`config.mk`:
```
export PLATFORM = asap7
export DESIGN_NAME = sc_fifo_gen
export DESIGN_NICKNAME = d
export VERILOG_FILES = /design/src/rtl/sc_fifo_gen.sv
export SDC_FILE = /design/constraint.sdc
export NUM_CORES = 1
export LEC_CHECK = 0
export CAP_MARGIN = 5
export CORE_MARGIN = 1.5
export CORE_UTILIZATION = 39
export CORNER = BC
export DETAILED_ROUTE_END_ITERATION = 16
export DONT_BUFFER_PORTS = 1
export PLACE_DENSITY = 0.63
export SYNTH_ARGS = -nofsm -noshare
export SYNTH_HDL_FRONTEND = slang
export SYNTH_SLANG_ARGS = --single-unit
export TNS_END_PERCENT = 1
```
`constraint.sdc`:
```
# times in ps, capacitances in fF
create_clock -name clk -period 200 [get_ports clk]
set_input_delay 40 -clock clk [delete_from_list [all_inputs] [get_ports clk]]
set_output_delay 40 -clock clk [all_outputs]
set_load 5 [all_outputs]
```
`src/rtl/sc_fifo_gen.sv`:
```
// Single-clock FIFO with show-ahead (FWFT) or registered-read output, selected by SHOW_AHEAD.
// Define SC_FIFO_GEN_CLR_EN to add a synchronous clr input that flushes the FIFO.
module sc_fifo_gen #(
    parameter int DW         = 8,
    parameter int AW         = 4,
    parameter int SHOW_AHEAD = 1,
    parameter int AF_TH      = (2**AW) - 2,
    parameter int AE_TH      = 1
) (
    input  logic          clk,
    input  logic          rst_n,
`ifdef SC_FIFO_GEN_CLR_EN
    input  logic          clr,
`endif
    input  logic [DW-1:0] din,
    input  logic          write,
    input  logic          read,
    output logic [DW-1:0] dout,
    output logic [AW:0]   data_cnt,
    output logic          full,
    output logic          empty,
    output logic          almost_full,
    output logic          almost_empty,
    output logic          wr_err,
    output logic          rd_err
);

    localparam int          DEPTH   = 2**AW;
    localparam logic [AW:0] C_DEPTH = DEPTH[AW:0];
    localparam logic [AW:0] C_AF    = AF_TH[AW:0];
    localparam logic [AW:0] C_AE    = AE_TH[AW:0];
    localparam logic [AW:0] C_ONE   = {{AW{1'b0}}, 1'b1};

    logic [DW-1:0] r_mem [DEPTH];
    logic [AW:0]   r_wr_ptr;
    logic [AW:0]   r_rd_ptr;
    logic [AW:0]   r_cnt;
    logic [DW-1:0] r_q;
    logic          r_wr_err;
    logic          r_rd_err;

    logic w_clr;
    logic w_full;
    logic w_empty;
    logic w_wr_acc;
    logic w_rd_acc;
    logic w_ram_req;
    logic w_ram_re;

`ifdef SC_FIFO_GEN_CLR_EN
    assign w_clr = clr;
`else
    assign w_clr = 1'b0;
`endif

    assign w_full   = (r_cnt == C_DEPTH);
    assign w_wr_acc = write && !w_full && !w_clr;
    assign w_rd_acc = read && !w_empty && !w_clr;
    assign w_ram_re = w_ram_req && !w_clr;

    generate
        if (SHOW_AHEAD != 0) begin : g_fwft
            // r_qv marks that r_q holds the head word; the RAM holds the rest.
            logic r_qv;
            logic w_ram_has;

            assign w_ram_has = (r_rd_ptr != r_wr_ptr);
            assign w_ram_req = w_ram_has && (!r_qv || read);
            assign w_empty   = !r_qv;

            always_ff @(posedge clk or negedge rst_n) begin
                if (!rst_n) begin
                    r_qv <= 1'b0;
                end else if (w_clr) begin
                    r_qv <= 1'b0;
                end else if (w_ram_has) begin
                    r_qv <= 1'b1;
                end else if (read) begin
                    r_qv <= 1'b0;
                end
            end
        end else begin : g_norm
            assign w_ram_req = w_rd_acc;
            assign w_empty   = (r_cnt == '0);
        end
    endgenerate

    // No reset on the array so it maps onto block RAM.
    always_ff @(posedge clk) begin
        if (w_wr_acc) begin
            r_mem[r_wr_ptr[AW-1:0]] <= din;
        end
    end

    always_ff @(posedge clk or negedge rst_n) begin
        if (!rst_n) begin
            r_wr_ptr <= '0;
            r_rd_ptr <= '0;
            r_cnt    <= '0;
            r_q      <= '0;
            r_wr_err <= 1'b0;
            r_rd_err <= 1'b0;
        end else if (w_clr) begin
            r_wr_ptr <= '0;
            r_rd_ptr <= '0;
            r_cnt    <= '0;
            r_wr_err <= 1'b0;
            r_rd_err <= 1'b0;
        end else begin
            if (w_wr_acc) begin
                r_wr_ptr <= r_wr_ptr + C_ONE;
            end
            if (w_ram_re) begin
                r_rd_ptr <= r_rd_ptr + C_ONE;
                r_q      <= r_mem[r_rd_ptr[AW-1:0]];
            end
            case ({w_wr_acc, w_rd_acc})
                2'b10:   r_cnt <= r_cnt + C_ONE;
                2'b01:   r_cnt <= r_cnt - C_ONE;
                default: r_cnt <= r_cnt;
            endcase
            r_wr_err <= write && w_full;
            r_rd_err <= read && w_empty;
        end
    end

    assign dout         = r_q;
    assign data_cnt     = r_cnt;
    assign full         = w_full;
    assign empty        = w_empty;
    assign almost_full  = (r_cnt >= C_AF);
    assign almost_empty = (r_cnt <= C_AE);
    assign wr_err       = r_wr_err;
    assign rd_err       = r_rd_err;

endmodule

```
`asap7_excerpts/config.mk`:
```
# Excerpt of asap7/config.mk
# A value set with ?= is a default, which the design's own settings replace.
export DONT_USE_CELLS          = *x1p*_ASAP7* *xp*_ASAP7*
export DONT_USE_CELLS          += SDF* ICG*
export PLACE_DENSITY ?= 0.60
export MIN_ROUTING_LAYER       ?= M2
export MIN_CLK_ROUTING_LAYER   ?= M4
export MAX_ROUTING_LAYER       ?= M7
```
`asap7_excerpts/tech.lef`:
```
# Excerpt of asap7/lef/asap7_tech_1x_201209.lef
LAYER M2
  TYPE ROUTING ;
  DIRECTION HORIZONTAL ;
  WIDTH 0.018 ;
  PITCH 0.045 0.036 ;
END M2
LAYER M3
  TYPE ROUTING ;
  DIRECTION VERTICAL ;
  PITCH 0.036 ;
  WIDTH 0.018 ;
END M3
LAYER M4
  TYPE ROUTING ;
  DIRECTION HORIZONTAL ;
  PITCH 0.048 ;
  WIDTH 0.024 ;
END M4
LAYER M5
  TYPE ROUTING ;
  DIRECTION VERTICAL ;
  PITCH 0.048 ;
  WIDTH 0.024 ;
END M5
LAYER M6
  TYPE ROUTING ;
  DIRECTION HORIZONTAL ;
  PITCH 0.064 ;
  WIDTH 0.032 ;
END M6
LAYER M7
  TYPE ROUTING ;
  DIRECTION VERTICAL ;
  PITCH 0.064 ;
  WIDTH 0.032 ;
  TYPE ROUTING ;
  DIRECTION VERTICAL ;
END M7
# Excerpt of asap7/lef/asap7sc7p5t_28_R_1x_220121a.lef
SITE asap7sc7p5t
  CLASS CORE ;
  SIZE 0.054 BY 0.270 ;
END asap7sc7p5t
```
`asap7_excerpts/setRC.tcl`:
```
# Excerpt of asap7/setRC.tcl
# kohm/um and fF/um, for estimates until the routed wires are extracted.
set_layer_rc -layer M2 -resistance 4.62311E-02 -capacitance 1.84542E-01
set_layer_rc -layer M3 -resistance 3.63251E-02 -capacitance 1.53955E-01
set_layer_rc -layer M4 -resistance 2.03083E-02 -capacitance 1.89434E-01
set_layer_rc -layer M5 -resistance 1.93005E-02 -capacitance 1.71593E-01
set_layer_rc -layer M6 -resistance 1.18619E-02 -capacitance 1.76146E-01
set_layer_rc -layer M7 -resistance 1.25311E-02 -capacitance 1.47030E-01
set_wire_rc -signal -resistance 3.23151E-02 -capacitance 1.73323E-01
set_wire_rc -clock -resistance 5.13971E-02 -capacitance 1.44549E-01
```
`asap7_excerpts/cells.lib`:
```
/* Parts of the Liberty data used for synthesis and timing (excerpt, values as in the source).
   Cells: for some kinds of gate, the type with the most instances after synthesis (run 1). Some
   cells of the worst setup path after synthesis (run 1) are included. Delay tables are given for
   some arcs of that path, cut to the rows and columns near its slews and loads. Of an arc's
   conditions, only those that set its delay on the path are kept. Further tables are examples, with
   their first few index points only. Units and nominal conditions, the same in each file, are given
   once. Everything else is left out. */
/* asap7/lib/NLDM/asap7sc7p5t_AO_RVT_FF_nldm_211120.lib.gz */
library (asap7sc7p5t_AO_RVT_FF_nldm_211120) {
  delay_model : table_lookup;
  capacitive_load_unit (1,ff);
  leakage_power_unit : "1pW";
  time_unit : "1ps";
  voltage_unit : "1V";
  nom_temperature : 0;
  nom_voltage : 0.77;
  operating_conditions (PVT_0P77V_0C) {
    process : 1;
    temperature : 0;
    voltage : 0.77;
  }
  lu_table_template (delay_template_7x7_x1) {
    variable_1 : input_net_transition;
    variable_2 : total_output_net_capacitance;
  }
  power_lut_template (power_template_7x7_x1) {
    variable_1 : input_transition_time;
    variable_2 : total_output_net_capacitance;
  }
  cell (AO21x1_ASAP7_75t_R) {
    area : 0.08748;
    leakage_power () {
      value : 82.0151;
    }
    pin (Y) {
      direction : output;
      function : "(A1 * A2) + (B)";
      timing () {
        related_pin : "B";
        timing_sense : positive_unate;
        timing_type : combinational;
        when : "(!A1 * A2)";
        cell_rise (delay_template_7x7_x1) {
          index_1 ("20, 40, 80");
          index_2 ("0.72, 1.44, 2.88");
          values ( \
            "13.9533, 16.1035, 20.0729", \
            "16.7949, 18.9545, 22.9151", \
            "20.3276, 22.5761, 26.5879" \
          );
        }
      }
      internal_power () {
        related_pin : "B";
        when : "(!A1 * !A2)";
        rise_power (power_template_7x7_x1) {
          index_1 ("5, 10");
          index_2 ("0.72, 1.44, 2.88");
          values ( \
            "0.124563, 0.130423, 0.135505", \
            "0.118582, 0.123404, 0.128664" \
          );
        }
      }
    }
    pin (A1) {
      direction : input;
      capacitance : 0.620008;
      rise_capacitance : 0.620008;
      fall_capacitance : 0.611597;
    }
    pin (A2) {
      direction : input;
      capacitance : 0.634173;
      rise_capacitance : 0.634173;
      fall_capacitance : 0.634001;
    }
    pin (B) {
      direction : input;
      capacitance : 0.634463;
      rise_capacitance : 0.626818;
      fall_capacitance : 0.634463;
    }
  }
  cell (AO22x1_ASAP7_75t_R) {
    area : 0.13122;
    pin (Y) {
      direction : output;
      function : "(A1 * A2) + (B1 * B2)";
      timing () {
        related_pin : "B2";
        timing_sense : positive_unate;
        timing_type : combinational;
        when : "(!A1 * A2 * B1)";
        cell_fall (delay_template_7x7_x1) {
          index_1 ("10, 20, 40, 80");
          index_2 ("0.72, 1.44, 2.88");
          values ( \
            "18.5216, 20.8743, 24.8632", \
            "21.5681, 23.885, 27.8604", \
            "26.3802, 28.7921, 32.8667", \
            "33.0654, 35.5845, 39.7483" \
          );
        }
      }
    }
    pin (A1) {
      direction : input;
      capacitance : 0.415121;
      rise_capacitance : 0.415121;
      fall_capacitance : 0.414887;
    }
    pin (A2) {
      direction : input;
      capacitance : 0.451093;
      rise_capacitance : 0.445555;
      fall_capacitance : 0.451093;
    }
    pin (B1) {
      direction : input;
      capacitance : 0.439486;
      rise_capacitance : 0.439486;
      fall_capacitance : 0.434294;
    }
    pin (B2) {
      direction : input;
      capacitance : 0.466129;
      rise_capacitance : 0.466129;
      fall_capacitance : 0.465552;
    }
  }
}
/* asap7/lib/NLDM/asap7sc7p5t_INVBUF_RVT_FF_nldm_220122.lib.gz */
library (asap7sc7p5t_INVBUF_RVT_FF_nldm_211120) {
  lu_table_template (delay_template_7x7_x1) {
    variable_1 : input_net_transition;
    variable_2 : total_output_net_capacitance;
  }
  cell (BUFx2_ASAP7_75t_R) {
    area : 0.0729;
    pin (Y) {
      direction : output;
      function : "A";
      timing () {
        related_pin : "A";
        timing_sense : positive_unate;
        timing_type : combinational;
        cell_rise (delay_template_7x7_x1) {
          index_1 ("20, 40");
          index_2 ("5.76, 11.52");
          values ( \
            "23.4934, 31.2509", \
            "27.2907, 35.1222" \
          );
        }
      }
    }
    pin (A) {
      direction : input;
      capacitance : 0.577042;
      rise_capacitance : 0.577042;
      fall_capacitance : 0.576706;
    }
  }
  cell (INVx1_ASAP7_75t_R) {
    area : 0.04374;
    leakage_power () {
      value : 32.6162;
    }
    pin (Y) {
      direction : output;
      function : "!A";
      timing () {
        related_pin : "A";
        timing_sense : negative_unate;
        timing_type : combinational;
        cell_fall (delay_template_7x7_x1) {
          index_1 ("20, 40, 80");
          index_2 ("5.76, 11.52");
          values ( \
            "21.2492, 34.4354", \
            "27.2499, 40.9069", \
            "35.6269, 53.035" \
          );
        }
      }
    }
    pin (A) {
      direction : input;
      capacitance : 0.683716;
      rise_capacitance : 0.683678;
      fall_capacitance : 0.683716;
    }
  }
}
/* asap7/lib/NLDM/asap7sc7p5t_OA_RVT_FF_nldm_211120.lib.gz */
library (asap7sc7p5t_OA_RVT_FF_nldm_211120) {
  lu_table_template (delay_template_7x7_x1) {
    variable_1 : input_net_transition;
    variable_2 : total_output_net_capacitance;
  }
  cell (OA21x2_ASAP7_75t_R) {
    area : 0.10206;
    pin (Y) {
      direction : output;
      function : "(A1 * B) + (A2 * B)";
      timing () {
        related_pin : "B";
        timing_sense : positive_unate;
        timing_type : combinational;
        when : "(A1 * !A2)";
        cell_rise (delay_template_7x7_x1) {
          index_1 ("5, 10");
          index_2 ("1.44, 2.88");
          values ( \
            "16.2206, 18.7715", \
            "17.1387, 19.688" \
          );
        }
      }
    }
    pin (A1) {
      direction : input;
      capacitance : 0.618357;
      rise_capacitance : 0.61012;
      fall_capacitance : 0.618357;
    }
    pin (A2) {
      direction : input;
      capacitance : 0.64849;
      rise_capacitance : 0.64849;
      fall_capacitance : 0.648421;
    }
    pin (B) {
      direction : input;
      capacitance : 0.636321;
      rise_capacitance : 0.636321;
      fall_capacitance : 0.629252;
    }
  }
}
/* asap7/lib/NLDM/asap7sc7p5t_SIMPLE_RVT_FF_nldm_211120.lib.gz */
library (asap7sc7p5t_SIMPLE_RVT_FF_nldm_250407) {
  lu_table_template (delay_template_7x7) {
    variable_1 : input_net_transition;
    variable_2 : total_output_net_capacitance;
  }
  cell (NOR2x1_ASAP7_75t_R) {
    area : 0.08748;
    cell_leakage_power : 45.8729;
    leakage_power () {
      value : 45.8729;
    }
    pin (Y) {
      direction : output;
      function : "(!A * !B)";
    }
    pin (A) {
      direction : input;
      capacitance : 1.08944;
      rise_capacitance : 1.05275;
      fall_capacitance : 1.08944;
    }
    pin (B) {
      direction : input;
      capacitance : 1.10419;
      rise_capacitance : 1.10419;
      fall_capacitance : 1.10223;
    }
  }
  cell (OR4x1_ASAP7_75t_R) {
    area : 0.10206;
    pin (Y) {
      direction : output;
      function : "(A) + (B) + (C) + (D)";
      timing () {
        related_pin : "D";
        timing_sense : positive_unate;
        timing_type : combinational;
        cell_fall (delay_template_7x7) {
          index_1 ("5, 10");
          index_2 ("0.72, 1.44, 2.88");
          values ( \
            "25.4774, 28.3551, 33.0621", \
            "26.2724, 29.148, 33.85" \
          );
        }
      }
    }
    pin (A) {
      direction : input;
      capacitance : 0.65693;
      rise_capacitance : 0.65693;
      fall_capacitance : 0.65538;
    }
    pin (B) {
      direction : input;
      capacitance : 0.613645;
      rise_capacitance : 0.602144;
      fall_capacitance : 0.613645;
    }
    pin (C) {
      direction : input;
      capacitance : 0.612334;
      rise_capacitance : 0.599666;
      fall_capacitance : 0.612334;
    }
    pin (D) {
      direction : input;
      capacitance : 0.630443;
      rise_capacitance : 0.61667;
      fall_capacitance : 0.630443;
    }
  }
}
/* asap7/lib/NLDM/asap7sc7p5t_SEQ_RVT_FF_nldm_220123.lib */
library (asap7sc7p5t_SEQ_RVT_FF_nldm_220123) {
  lu_table_template (delay_template_7x7) {
    variable_1 : input_net_transition;
    variable_2 : total_output_net_capacitance;
  }
  power_lut_template (passive_power_template_7x1) {
    variable_1 : input_transition_time;
  }
  cell (DFFASRHQNx1_ASAP7_75t_R) {
    area : 0.37908;
    pin (QN) {
      direction : output;
      function : "IQN";
      timing () {
        related_pin : "CLK";
        timing_sense : non_unate;
        timing_type : rising_edge;
        cell_rise (delay_template_7x7) {
          index_1 ("5, 10");
          index_2 ("2.88, 5.76");
          values ( \
            "46.3054, 55.9834", \
            "47.8334, 57.5094" \
          );
        }
      }
    }
    pin (CLK) {
      direction : input;
      capacitance : 0.503152;
      rise_capacitance : 0.503152;
      fall_capacitance : 0.502958;
    }
    pin (D) {
      direction : input;
      capacitance : 0.623429;
      rise_capacitance : 0.623429;
      fall_capacitance : 0.620511;
    }
    pin (RESETN) {
      direction : input;
      capacitance : 0.802909;
      rise_capacitance : 0.802909;
      fall_capacitance : 0.800303;
    }
    pin (SETN) {
      direction : input;
      capacitance : 1.16446;
      rise_capacitance : 1.16211;
      fall_capacitance : 1.16446;
    }
    ff (IQN,IQNN) {
      clear : "!SETN";
      clocked_on : "CLK";
      next_state : "!D";
      preset : "!RESETN";
    }
  }
  cell (DFFHQNx1_ASAP7_75t_R) {
    area : 0.2916;
    leakage_power () {
      value : 150.698;
    }
    pin (QN) {
      direction : output;
      function : "IQN";
    }
    pin (CLK) {
      direction : input;
      capacitance : 0.52201;
      rise_capacitance : 0.517449;
      fall_capacitance : 0.52201;
      internal_power () {
        when : "(!D * !QN)";
        fall_power (passive_power_template_7x1) {
          index_1 ("5, 10, 20");
          values ( \
            "0.729938, 0.724046, 0.718802" \
          );
        }
      }
    }
    pin (D) {
      direction : input;
      capacitance : 0.62135;
      rise_capacitance : 0.62135;
      fall_capacitance : 0.619256;
    }
    ff (IQN,IQNN) {
      clocked_on : "CLK";
      next_state : "!D";
    }
  }
}
```
Cells and area after synthesis (run 1), for the excerpt's cell types
{"cell": "AO21x1", "n": 154, "area_um2": 13.472}
{"cell": "DFFHQNx1", "n": 128, "area_um2": 37.325}
{"cell": "NOR2x1", "n": 123, "area_um2": 10.760}
{"cell": "INVx1", "n": 58, "area_um2": 2.537}
{"cell": "BUFx2", "n": 34, "area_um2": 2.479}
{"cell": "DFFASRHQNx1", "n": 26, "area_um2": 9.856}
{"cell": "OA21x2", "n": 25, "area_um2": 2.552}
{"cell": "OR4x1", "n": 12, "area_um2": 1.225}
{"cell": "AO22x1", "n": 8, "area_um2": 1.050}
{"cell": "types not in the excerpt (27)", "n": 222, "area_um2": 24.217}
{"cell": "total", "n": 790, "area_um2": 105.472}

Cell delays on the worst setup path before layout (run 1)
No wires, ideal clock.
{"block": "synth_path_start", "kind": "register -> register", "launch_clk_at_ps": 0.0}
{"cell": "DFFASRHQNx1", "pins": "CLK to QN", "edges": "rise to rise", "input_slew_ps": 0.0, "load_cap_fF": 3.56, "arc_delay_ps": 47.1}
{"cell": "INVx1", "pins": "A to Y", "edges": "rise to fall", "input_slew_ps": 31.3, "load_cap_fF": 6.26, "arc_delay_ps": 25.8}
{"cell": "AO22x1", "pins": "B2 to Y", "edges": "fall to fall", "input_slew_ps": 35.7, "load_cap_fF": 0.63, "arc_delay_ps": 25.1}
{"cell": "OR4x1", "pins": "D to Y", "edges": "fall to fall", "input_slew_ps": 8.3, "load_cap_fF": 2.64, "arc_delay_ps": 32.8}
{"cell": "OAI21x1", "pins": "B to Y", "edges": "fall to rise", "input_slew_ps": 19.6, "load_cap_fF": 2.41, "arc_delay_ps": 11.1}
{"cell": "BUFx2", "pins": "A to Y", "edges": "rise to rise", "input_slew_ps": 29.6, "load_cap_fF": 6.71, "arc_delay_ps": 26.6}
{"cell": "AO21x1", "pins": "B to Y", "edges": "rise to rise", "input_slew_ps": 23.2, "load_cap_fF": 0.64, "arc_delay_ps": 14.2}
{"cell": "OA21x2", "pins": "B to Y", "edges": "rise to rise", "input_slew_ps": 7.3, "load_cap_fF": 0.62, "arc_delay_ps": 15.2}
{"block": "synth_capture", "arrival_ps": 197.7, "required_ps": 185.3, "path_slack_ps": -12.4}

==> results_dict.tcl, run 1 <==
set metrics [dict create \
    status "finished with violations" \
    violations "negative setup slack" \
    hold_viol_final 0 \
    path_delay_family "compound AO/OA/AOI/OAI gates" \
    grt_usage_pct 7.12 \
    path_cells "BUFx6f -> BUFx4f -> AND2x2 -> AO21x1 -> AO21x1 -> AO221x1 -> OA21x2 -> AOI21x1" \
    ir_drop_mv 17.0 \
    n_antenna_cell 0 \
    layout-drive-gt1-share_pct 30.8 \
    holdCritPathClass "input port to async pin" \
    vias 6941 \
    ys_warn_count 1 \
    layout.nets 873 \
    cp-end-kind "flop" \
    n_fill_cell 1298 \
    ant_nets 0 \
    maxSlewHeadroom_pct 72.9 \
    seqCellArea_sq_um 47.2 \
    cts_buffers 17 \
    worst_pin_slew_ps 86.7 \
    drc_errors 0 \
    place.gp.congestion 0.560 \
    maxCapViolCount 0 \
    timing.fmax_mhz 4740 \
    cts_sinks 154 \
    cts_max_path_buffers 2 \
    htreeDepth 4 \
    dp_hpwl_um 1560 \
    final_util_pct 45.0 \
    grt-ovfl-total 0 \
    fin_ws_ps -10.9 \
    cp_slowest_cell "DFFASRHQNx1" \
    startpoint_type "flop" \
    rsz0062_at_grt "true" \
    ys_types 36 \
    initial_utilization_pct 39.7 \
    whs_ps 0.318 \
    p_per_area_mw_per_mm2 61300 \
    dieHeight_um 19.4 \
    initialDrtViolationCount 141 \
    core-area_sq_um 266 \
    clock_latency_ps 64 \
    power.leakage_nw 71.2 \
    required_ps 248 \
    grt_pass1_vias 6178 \
    cts_tree "done" \
    num_rows 60 \
    grt_max_degree 27 \
    via_per_inst 6.99 \
    setup-violations-final 42 \
    yosysSeqAreaShare_pct 44.7 \
    min_period_ps 211 \
    clkTransAtPathRegs_ps 13 \
    cpPeakStageDelay_ps 52 \
    critPathMaxFanout 15 \
    multi_input_area_sq_um 50.9 \
    grt_pass1_wl_um 3430 \
    io_pins 31 \
    dieArea_sq_um 378 \
    cts_root_buf "BUFx4" \
    syn_inst 790 \
    criticalPathCategory "flop to flop" \
    syn_avg_cell_area_sq_um 0.134 \
    drv_slew 0 \
    p_total_w 0.00734 \
    crit_buf_inv 2 \
    syn_area_sq_um 105 \
    cp_common_cell "AO21x1" \
    portBuffers 0 \
    syn2layout_area_growth_pct 13.6 \
    drt_wl_total_um 2270 \
    die_w_um 19.4 \
    skew_ps 4.34 \
    critPathArrivalTime_ps 259 \
    post_drt_wl_per_cell_um 2.28 \
    fin_crit_sh_pct 105 \
    synth.ff_latch_count 154 \
    firstDrtPassIters 4 \
]
[logic make-up after synthesis]
| family | after synthesis | synth area share, % |
|---|---|---|
| XOR/XNOR | 14 | 2.13 |
| flip-flops | 154 | 44.7 |
| buffers and inverters | 114 | 7.35 |
| AND/OR/NAND/NOR | 254 | 21.9 |
| AO/OA/AOI/OAI | 253 | 23.8 |
| other | 1 | 0.0415 |
[synth_stat cells (all sizes together)]
library cell / instances / area share, %
BUF: 54 / 4.8
AO221: 3 / 0.41
NOR2: 124 / 10
DFFASRHQN: 26 / 9.3
AOI22: 8 / 1.1
AO32: 2 / 0.22
AOI21: 2 / 0.22
OAI21: 5 / 0.55
NAND2: 43 / 3.6
OR4: 13 / 1.3
OR2: 2 / 0.17
AND3: 11 / 0.97
INV: 60 / 2.5
AND2: 55 / 5.1
OR3: 4 / 0.33
OAI22: 1 / 0.14
XNOR2: 13 / 2.0
OA21: 25 / 2.4
AND4: 2 / 0.21
AO22: 8 / 1.0
TIEHI: 1 / 0.041
OA211: 38 / 4.2
AO21: 160 / 13
XOR2: 1 / 0.15
DFFHQN: 128 / 35
OA31: 1 / 0.21
[per-layer routing]
layer  part of all wire [%]  vias up  wire length, um  global-route usage [%]
M3                       46      308             1050                    13.3
M6                        0        0                0                       0
M4                      8.1       23              184                    1.98
M5                     0.88        0               20                    1.19
M1                        -     2745                -                       -
M2                       45     3865             1010                    18.3
M7                        0        -                0                       0
[registers in the layout (all words and copies together) (netlist names)]
register / count
data_cnt: 5
wr_err: 1
r_mem: 128
g_fwft.r_qv: 1
dout: 8
r_rd_ptr: 5
r_wr_ptr: 5
rd_err: 1
[power by group]
| group | total, W | switching (W) | internal (W) |
|---|---|---|---|
| Clock | 0.00116 | 0.000532 | 0.000629 |
| Sequential | 0.00272 | 0.000452 | 0.00227 |
| Combinational | 0.00346 | 0.00155 | 0.00191 |
[cell usage in the layout (no fill, tap or decap), types with 8 or more instances in the layout]
cell type / netlist / final
XNOR2x2: 13 / 13
AOI22x1: 8 / 8
TIEHIx1: 1 / 26
BUFx10: 0 / 16
DFFHQNx1: 128 / 128
BUFx6f: 9 / 19
BUFx3: 9 / 43
OA21x2: 25 / 25
AO22x1: 8 / 8
INVx1: 58 / 54
NOR2x1: 123 / 123
AND2x2: 46 / 44
OR4x1: 12 / 12
DFFASRHQNx1: 26 / 26
BUFx2: 34 / 16
AND2x4: 9 / 9
AO21x1: 154 / 154
NAND2x1: 43 / 42
OA211x2: 38 / 38
[stage by stage]
step                instances  TNS, ps  area [sq um]  worst slack [ps]
floorplan                 815     -174           107             -7.31
detailed placement        940    -19.0           111             -4.85
CTS                       992     -104           119             -10.6
finish                    993     -190           120             -10.9
global route              993     -503           120             -14.9
global placement          940    -10.2           111             -2.73
[what timing repair did]
action                                 CTS  global route
setup buffers                            5             1
setup endpoints to repair               11            78
endpoints found under the hold margin  158             0
hold buffers                            16             0
pin swaps                                6             7
gates resized for setup                  9            13
[area by class of cell]
class / instances / share of cell area (%)
tie: 26 / 0.949
tap: 120 / 2.92
timing repair buffer: 81 / 6.72
sequential: 154 / 39.4
clock inverter: 11 / 1.85
clock buffer: 20 / 3.47
multi-input combinational: 521 / 42.4
inverter: 60 / 2.26
[path summary, 6_finish.rpt]
path                              startpoint            to  slack, ps  cells after the start
worst max-delay path             r_rd_ptr[0]       dout[5]        -11                      8
worst min-delay path                   rst_n        rd_err        0.3                      2
worst max register to register   r_rd_ptr[0]       dout[5]        -11                      8
worst min register to register  r_mem[13][5]  r_mem[13][5]         45                      2
max in group asynchronous              rst_n   r_rd_ptr[0]        176                      2
min in group clk                        read       dout[3]          5                      3
No activity file was read; power rests on OpenSTA's default activity.
==> inputs of run 2 (changes only) <==
Settings changed: CORE_UTILIZATION 39 to 52, PLACE_DENSITY 0.63 to 0.77.
==> results_dict.tcl, run 2 (synthesis gave the netlist of run 1 again) <==
set metrics [dict create \
    status "finished with violations" \
    violations "negative hold slack, negative setup slack" \
    vias 7015 \
    n_antenna_cell 0 \
    initialDrtViolationCount 161 \
    via_per_inst 7.29 \
    critPathMaxFanout 23 \
    layout-drive-gt1-share_pct 29.4 \
    die_w_um 17.2 \
    rrSetupSlack_ps -9 \
    r2r_cells 7 \
    required_ps 248 \
    startpoint_type "flop" \
    cts_tree "done" \
    rr_startpoint "r_rd_ptr[0]" \
    comb_power_share_pct 46.3 \
    dp_hpwl_um 1520 \
    clkPwrFrac_pct 16.0 \
    portBuffers 0 \
    detail_route.wirelength.m2_um 857 \
    timing.fmax_mhz 4780 \
    p_seq_share_pct 37.7 \
    clkTransAtPathRegs_ps 12 \
    clock_latency_ps 64 \
    crit_start "r_rd_ptr[0]" \
    worst_pin_slew_ps 90.6 \
    place.gp.congestion 0.588 \
    grt-ovfl-total 0 \
    whs_ps -0.599 \
    cts_max_path_buffers 2 \
    syn2layout_area_growth_pct 10.5 \
    grt_max_degree 27 \
    maxCapViolCount 0 \
    dieHeight_um 17.2 \
    power.leakage_nw 69.6 \
    core-area_sq_um 199 \
    maxSlewHeadroom_pct 71.7 \
    ir_drop_mv 15.5 \
    cts_buffers 17 \
    grt_pass1_vias 6432 \
    drv_slew 0 \
    cts_root_buf "BUFx4" \
    layout.nets 859 \
    firstDrtPassIters 4 \
    cts_sinks 154 \
    num_rows 52 \
    grt_pass1_wl_um 3370 \
    sw_frac_of_total_pct 33.7 \
    initial_utilization_pct 52.9 \
    mostFrequentLayoutCells "AO21x1, DFFHQNx1, NOR2x1" \
    drt_wl_total_um 2180 \
    io_pins 31 \
    fin_crit_sh_pct 105 \
    place_ws_ps -3.93 \
    setup-violations-final 15 \
    crit_path_end "dout[5]" \
    fin_ws_ps -9.05 \
    m3WireLength_um 1060 \
    critPathArrivalTime_ps 257 \
    cp-end-kind "flop" \
    skew_ps 3.89 \
    criticalPathCategory "flop to flop" \
    final_common_cell "AO21x1" \
    post_drt_wl_per_cell_um 2.26 \
    switchingPower_w 0.00244 \
    internal-power_w 0.00479 \
    drc_errors 0 \
    dieArea_sq_um 297 \
    rr_endpoint "dout[5]" \
    wl_m4_um 236 \
    rsz0062_at_grt "true" \
    min_period_ps 209 \
    p_per_area_mw_per_mm2 62100 \
    final_util_pct 58.4 \
    largest_reg_flops 128 \
    hold_viol_final 2 \
    grt_usage_pct 8.87 \
    htreeDepth 4 \
    ant_nets 0 \
    holdCritPathClass "input port to async pin" \
]
==> run 2: final cells by class <==
class	count	area, sq um
Fill cell	929	82.9
Multi-Input combinational cell	521	50.7
Sequential cell	154	47.2
Timing Repair Buffer	67	6.36
Clock buffer	26	5.09
Tap cell	104	3.03
Inverter	60	2.70
Tie cell	26	1.14
Clock inverter	4	0.292
==> run 2: routing by layer <==
layer / track usage [%] / part of all wire (%) / vias up
M7: 0 / 0 / -
M1: - / - / 2716
M5: 1.45 / 1.1 / 0
M6: 0 / 0 / 0
M4: 2.98 / 11 / 37
M2: 21.5 / 39 / 3832
M3: 17.3 / 49 / 430
==> run 2: how the worst min path moves through the flow <==
| stage | start | to |
|---|---|---|
| CTS | rst_n | dout[2] |
| floorplan | rst_n | data_cnt[0] |
| global placement | rst_n | dout[2] |
| global route | read | dout[3] |
| finish | rst_n | dout[2] |
| detailed placement | rst_n | dout[2] |
==> run 2: critical path: stages, from the launching register on <==
cell         delay (ps)
DFFASRHQNx1          54
BUFx3                31
AND2x2               25
AO21x1               15
AO22x1               19
OR3x1                21
OA21x2               13
AOI21x1               8
==> run 2: power groups by stage <==
stage               Combinational (W)  Sequential [W]  Clock (W)
finish                        0.00335         0.00273    0.00116
CTS                           0.00333         0.00273    0.00116
detailed placement            0.00325         0.00276          0
floorplan                     0.00285         0.00272          0
global route                  0.00348         0.00276    0.00119
global placement              0.00321         0.00275          0
==> run 2: metrics by stage <==
stage	TNS, ps	power, W	cell area, sq um	cells	hold WS (ps)
2_1_floorplan	-174	0.00557	107	815	23.1
3_3_place_gp	-2.19	0.00597	109	913	24.1
3_5_place_dp	-7.78	0.00601	109	913	24.1
4_1_cts	-57.9	0.00722	116	962	1.07
5_1_grt	-157	0.00743	117	962	0.395
6_report	-70.5	0.00723	117	962	-0.599
==> run 2: what timing repair did <==
item / CTS / global route
endpoints found under the setup margin: 16 / 31
hold endpoints to repair: 159 / 0
pin swaps: 8 / 6
setup buffers: 3 / 0
hold buffers: 16 / 0
resized for setup: 5 / 4
==> inputs of run 3 (changes only) <==
Settings changed: RECOVER_POWER set to 25.
==> results_dict.tcl, run 3 (synthesis gave the netlist of run 1 again) <==
set metrics [dict create \
    status "finished with violations" \
    violations "negative hold slack, negative setup slack" \
    maxSlewHeadroom_pct 71.7 \
    crit_buf_inv 1 \
    io_pins 31 \
    critPathMaxFanout 23 \
    num_rows 52 \
    p_seq_share_pct 37.7 \
    grt_max_degree 27 \
    clock_latency_ps 64 \
    instances_no_fill 962 \
    die_w_um 17.2 \
    core-area_sq_um 199 \
    sw_frac_of_total_pct 33.7 \
    initialDrtViolationCount 161 \
    grt_pass1_vias 6432 \
    p_per_area_mw_per_mm2 62100 \
    drc_errors 0 \
    final_common_cell "AO21x1" \
    mostFrequentLayoutCells "AO21x1, DFFHQNx1, NOR2x1" \
    vias 7017 \
    clkTransAtPathRegs_ps 12 \
    htreeDepth 4 \
    largest_reg_flops 128 \
    whs_ps -0.602 \
    worst_pin_slew_ps 90.6 \
    grt_usage_pct 8.87 \
    holdCritPathClass "input port to async pin" \
    fin_crit_sh_pct 105 \
    drv_slew 0 \
    dieHeight_um 17.2 \
    internal-power_w 0.00479 \
    clkPwrFrac_pct 16.0 \
    tns_ps -72.6 \
    startpoint_type "flop" \
    required_ps 248 \
    stdcell_area_sq_um 116 \
    hold_viol_final 2 \
    n_fill_cell 931 \
    power.leakage_nw 69.5 \
    layout-drive-gt1-share_pct 29.3 \
    dieArea_sq_um 297 \
    n_antenna_cell 0 \
    portBuffers 0 \
    cts_sinks 154 \
    cts_root_buf "BUFx4" \
    via_per_inst 7.29 \
    switchingPower_w 0.00244 \
    drt_wl_total_um 2180 \
    cts_max_path_buffers 2 \
    place_ws_ps -3.93 \
    cp-end-kind "flop" \
    cp_slowest_cell "DFFASRHQNx1" \
    rsz0062_at_grt "true" \
    cts_buffers 17 \
    dp.cells 913 \
    cts_tree "done" \
    path_cells "BUFx3 -> AND2x2 -> AO21x1 -> AO22x1 -> OR3x1 -> OA21x2 -> AOI21x1" \
    maxCapViolCount 0 \
    grt_pass1_wl_um 3370 \
    fin_ws_ps -9.05 \
    place.gp.congestion 0.588 \
    firstDrtPassIters 4 \
    critPathArrivalTime_ps 257 \
    skew_ps 3.89 \
    ant_nets 0 \
    post_drt_wl_per_cell_um 2.26 \
    comb_power_share_pct 46.3 \
    syn2layout_area_growth_pct 10.5 \
    grt-ovfl-total 0 \
    ir_drop_mv 15.5 \
    min_period_ps 209 \
    timing.fmax_mhz 4780 \
    cpPeakStageDelay_ps 54 \
    setup-violations-final 17 \
    dp_hpwl_um 1520 \
    criticalPathCategory "flop to flop" \
    layout.nets 859 \
    path_delay_family "compound AO/OA/AOI/OAI gates" \
    initial_utilization_pct 52.9 \
    placed_area_sq_um 109 \
]
==> run 3: changes by cell type in the layout (fill, tap and decap cells not counted) <==
cell,previous run,this run
AND3x1,7,8
AND3x2,4,3
BUFx2,18,19
BUFx3,38,37
==> run 3: layer usage <==
| metal | GRT usage [%] | part of all wire [%] | wire, um | vias up |
|---|---|---|---|---|
| M1 | - | - | - | 2716 |
| M4 | 2.98 | 11 | 236 | 39 |
| M5 | 1.45 | 1.1 | 25 | 0 |
| M3 | 17.3 | 49 | 1060 | 430 |
| M2 | 21.5 | 39 | 857 | 3832 |
| M6 | 0 | 0 | 0 | 0 |
| M7 | 0 | 0 | 0 | - |
==> run 3: timing repair <==
action | in CTS | in global routing
setup buffers | 3 | 0
pin swaps | 8 | 6
setup endpoints to repair | 16 | 31
endpoints found under the hold margin | 159 | 0
hold buffers | 16 | 0
gates resized for setup | 5 | 4
==> run 3: area by class of cell <==
type                            count  area, sq um  area share [%]
Multi-Input combinational cell    521         50.7            43.5
Sequential cell                   154         47.2            40.5
Timing Repair Buffer               67         6.34            5.44
Clock buffer                       26         5.09            4.37
Tap cell                          104         3.03            2.60
Inverter                           60         2.70            2.32
Tie cell                           26         1.14           0.976
Clock inverter                      4        0.292           0.250
==> run 3: worst paths after layout <==
| kind | cells after the start | from | slack [ps] | endpoint |
|---|---|---|---|---|
| setup / recovery | 7 | r_rd_ptr[0] | -9 | dout[5] |
| hold / removal | 2 | rst_n | -0.6 | dout[2] |
| setup reg to reg | 7 | r_rd_ptr[0] | -9 | dout[5] |
| hold reg to reg | 2 | r_mem[13][2] | 46 | r_mem[13][2] |
| max in group asynchronous | 2 | rst_n | 176 | data_cnt[1] |
| min in group clk | 2 | read | 4 | dout[3] |
==> run 3: worst register-to-register path, stage delays in order, from the launching register on <==
cell         delay [ps]
DFFASRHQNx1          54
BUFx3                31
AND2x2               34
AO21x1               15
AO22x1               19
OR3x1                21
OA21x2               13
AOI21x1               8
==> run 3: metrics by stage <==
step / utilization (%) / hold WS [ps] / power (W)
final: 58.4 / -0.602 / 0.00723
after floorplan: - / 23.1 / 0.00557
after CTS: 58.4 / 1.07 / 0.00722
after global placement: 54.8 / 24.1 / 0.00597
after detailed placement: 54.8 / 24.1 / 0.00601
after global routing: 58.4 / 0.395 / 0.00743
==> run 3: power by group through the flow <==
stage | Combinational (W) | Clock [W] | Sequential, W
floorplan | 0.00285 | 0 | 0.00272
global placement | 0.00321 | 0 | 0.00275
detailed placement | 0.00325 | 0 | 0.00276
CTS | 0.00333 | 0.00116 | 0.00273
global route | 0.00347 | 0.00119 | 0.00276
finish | 0.00335 | 0.00116 | 0.00273
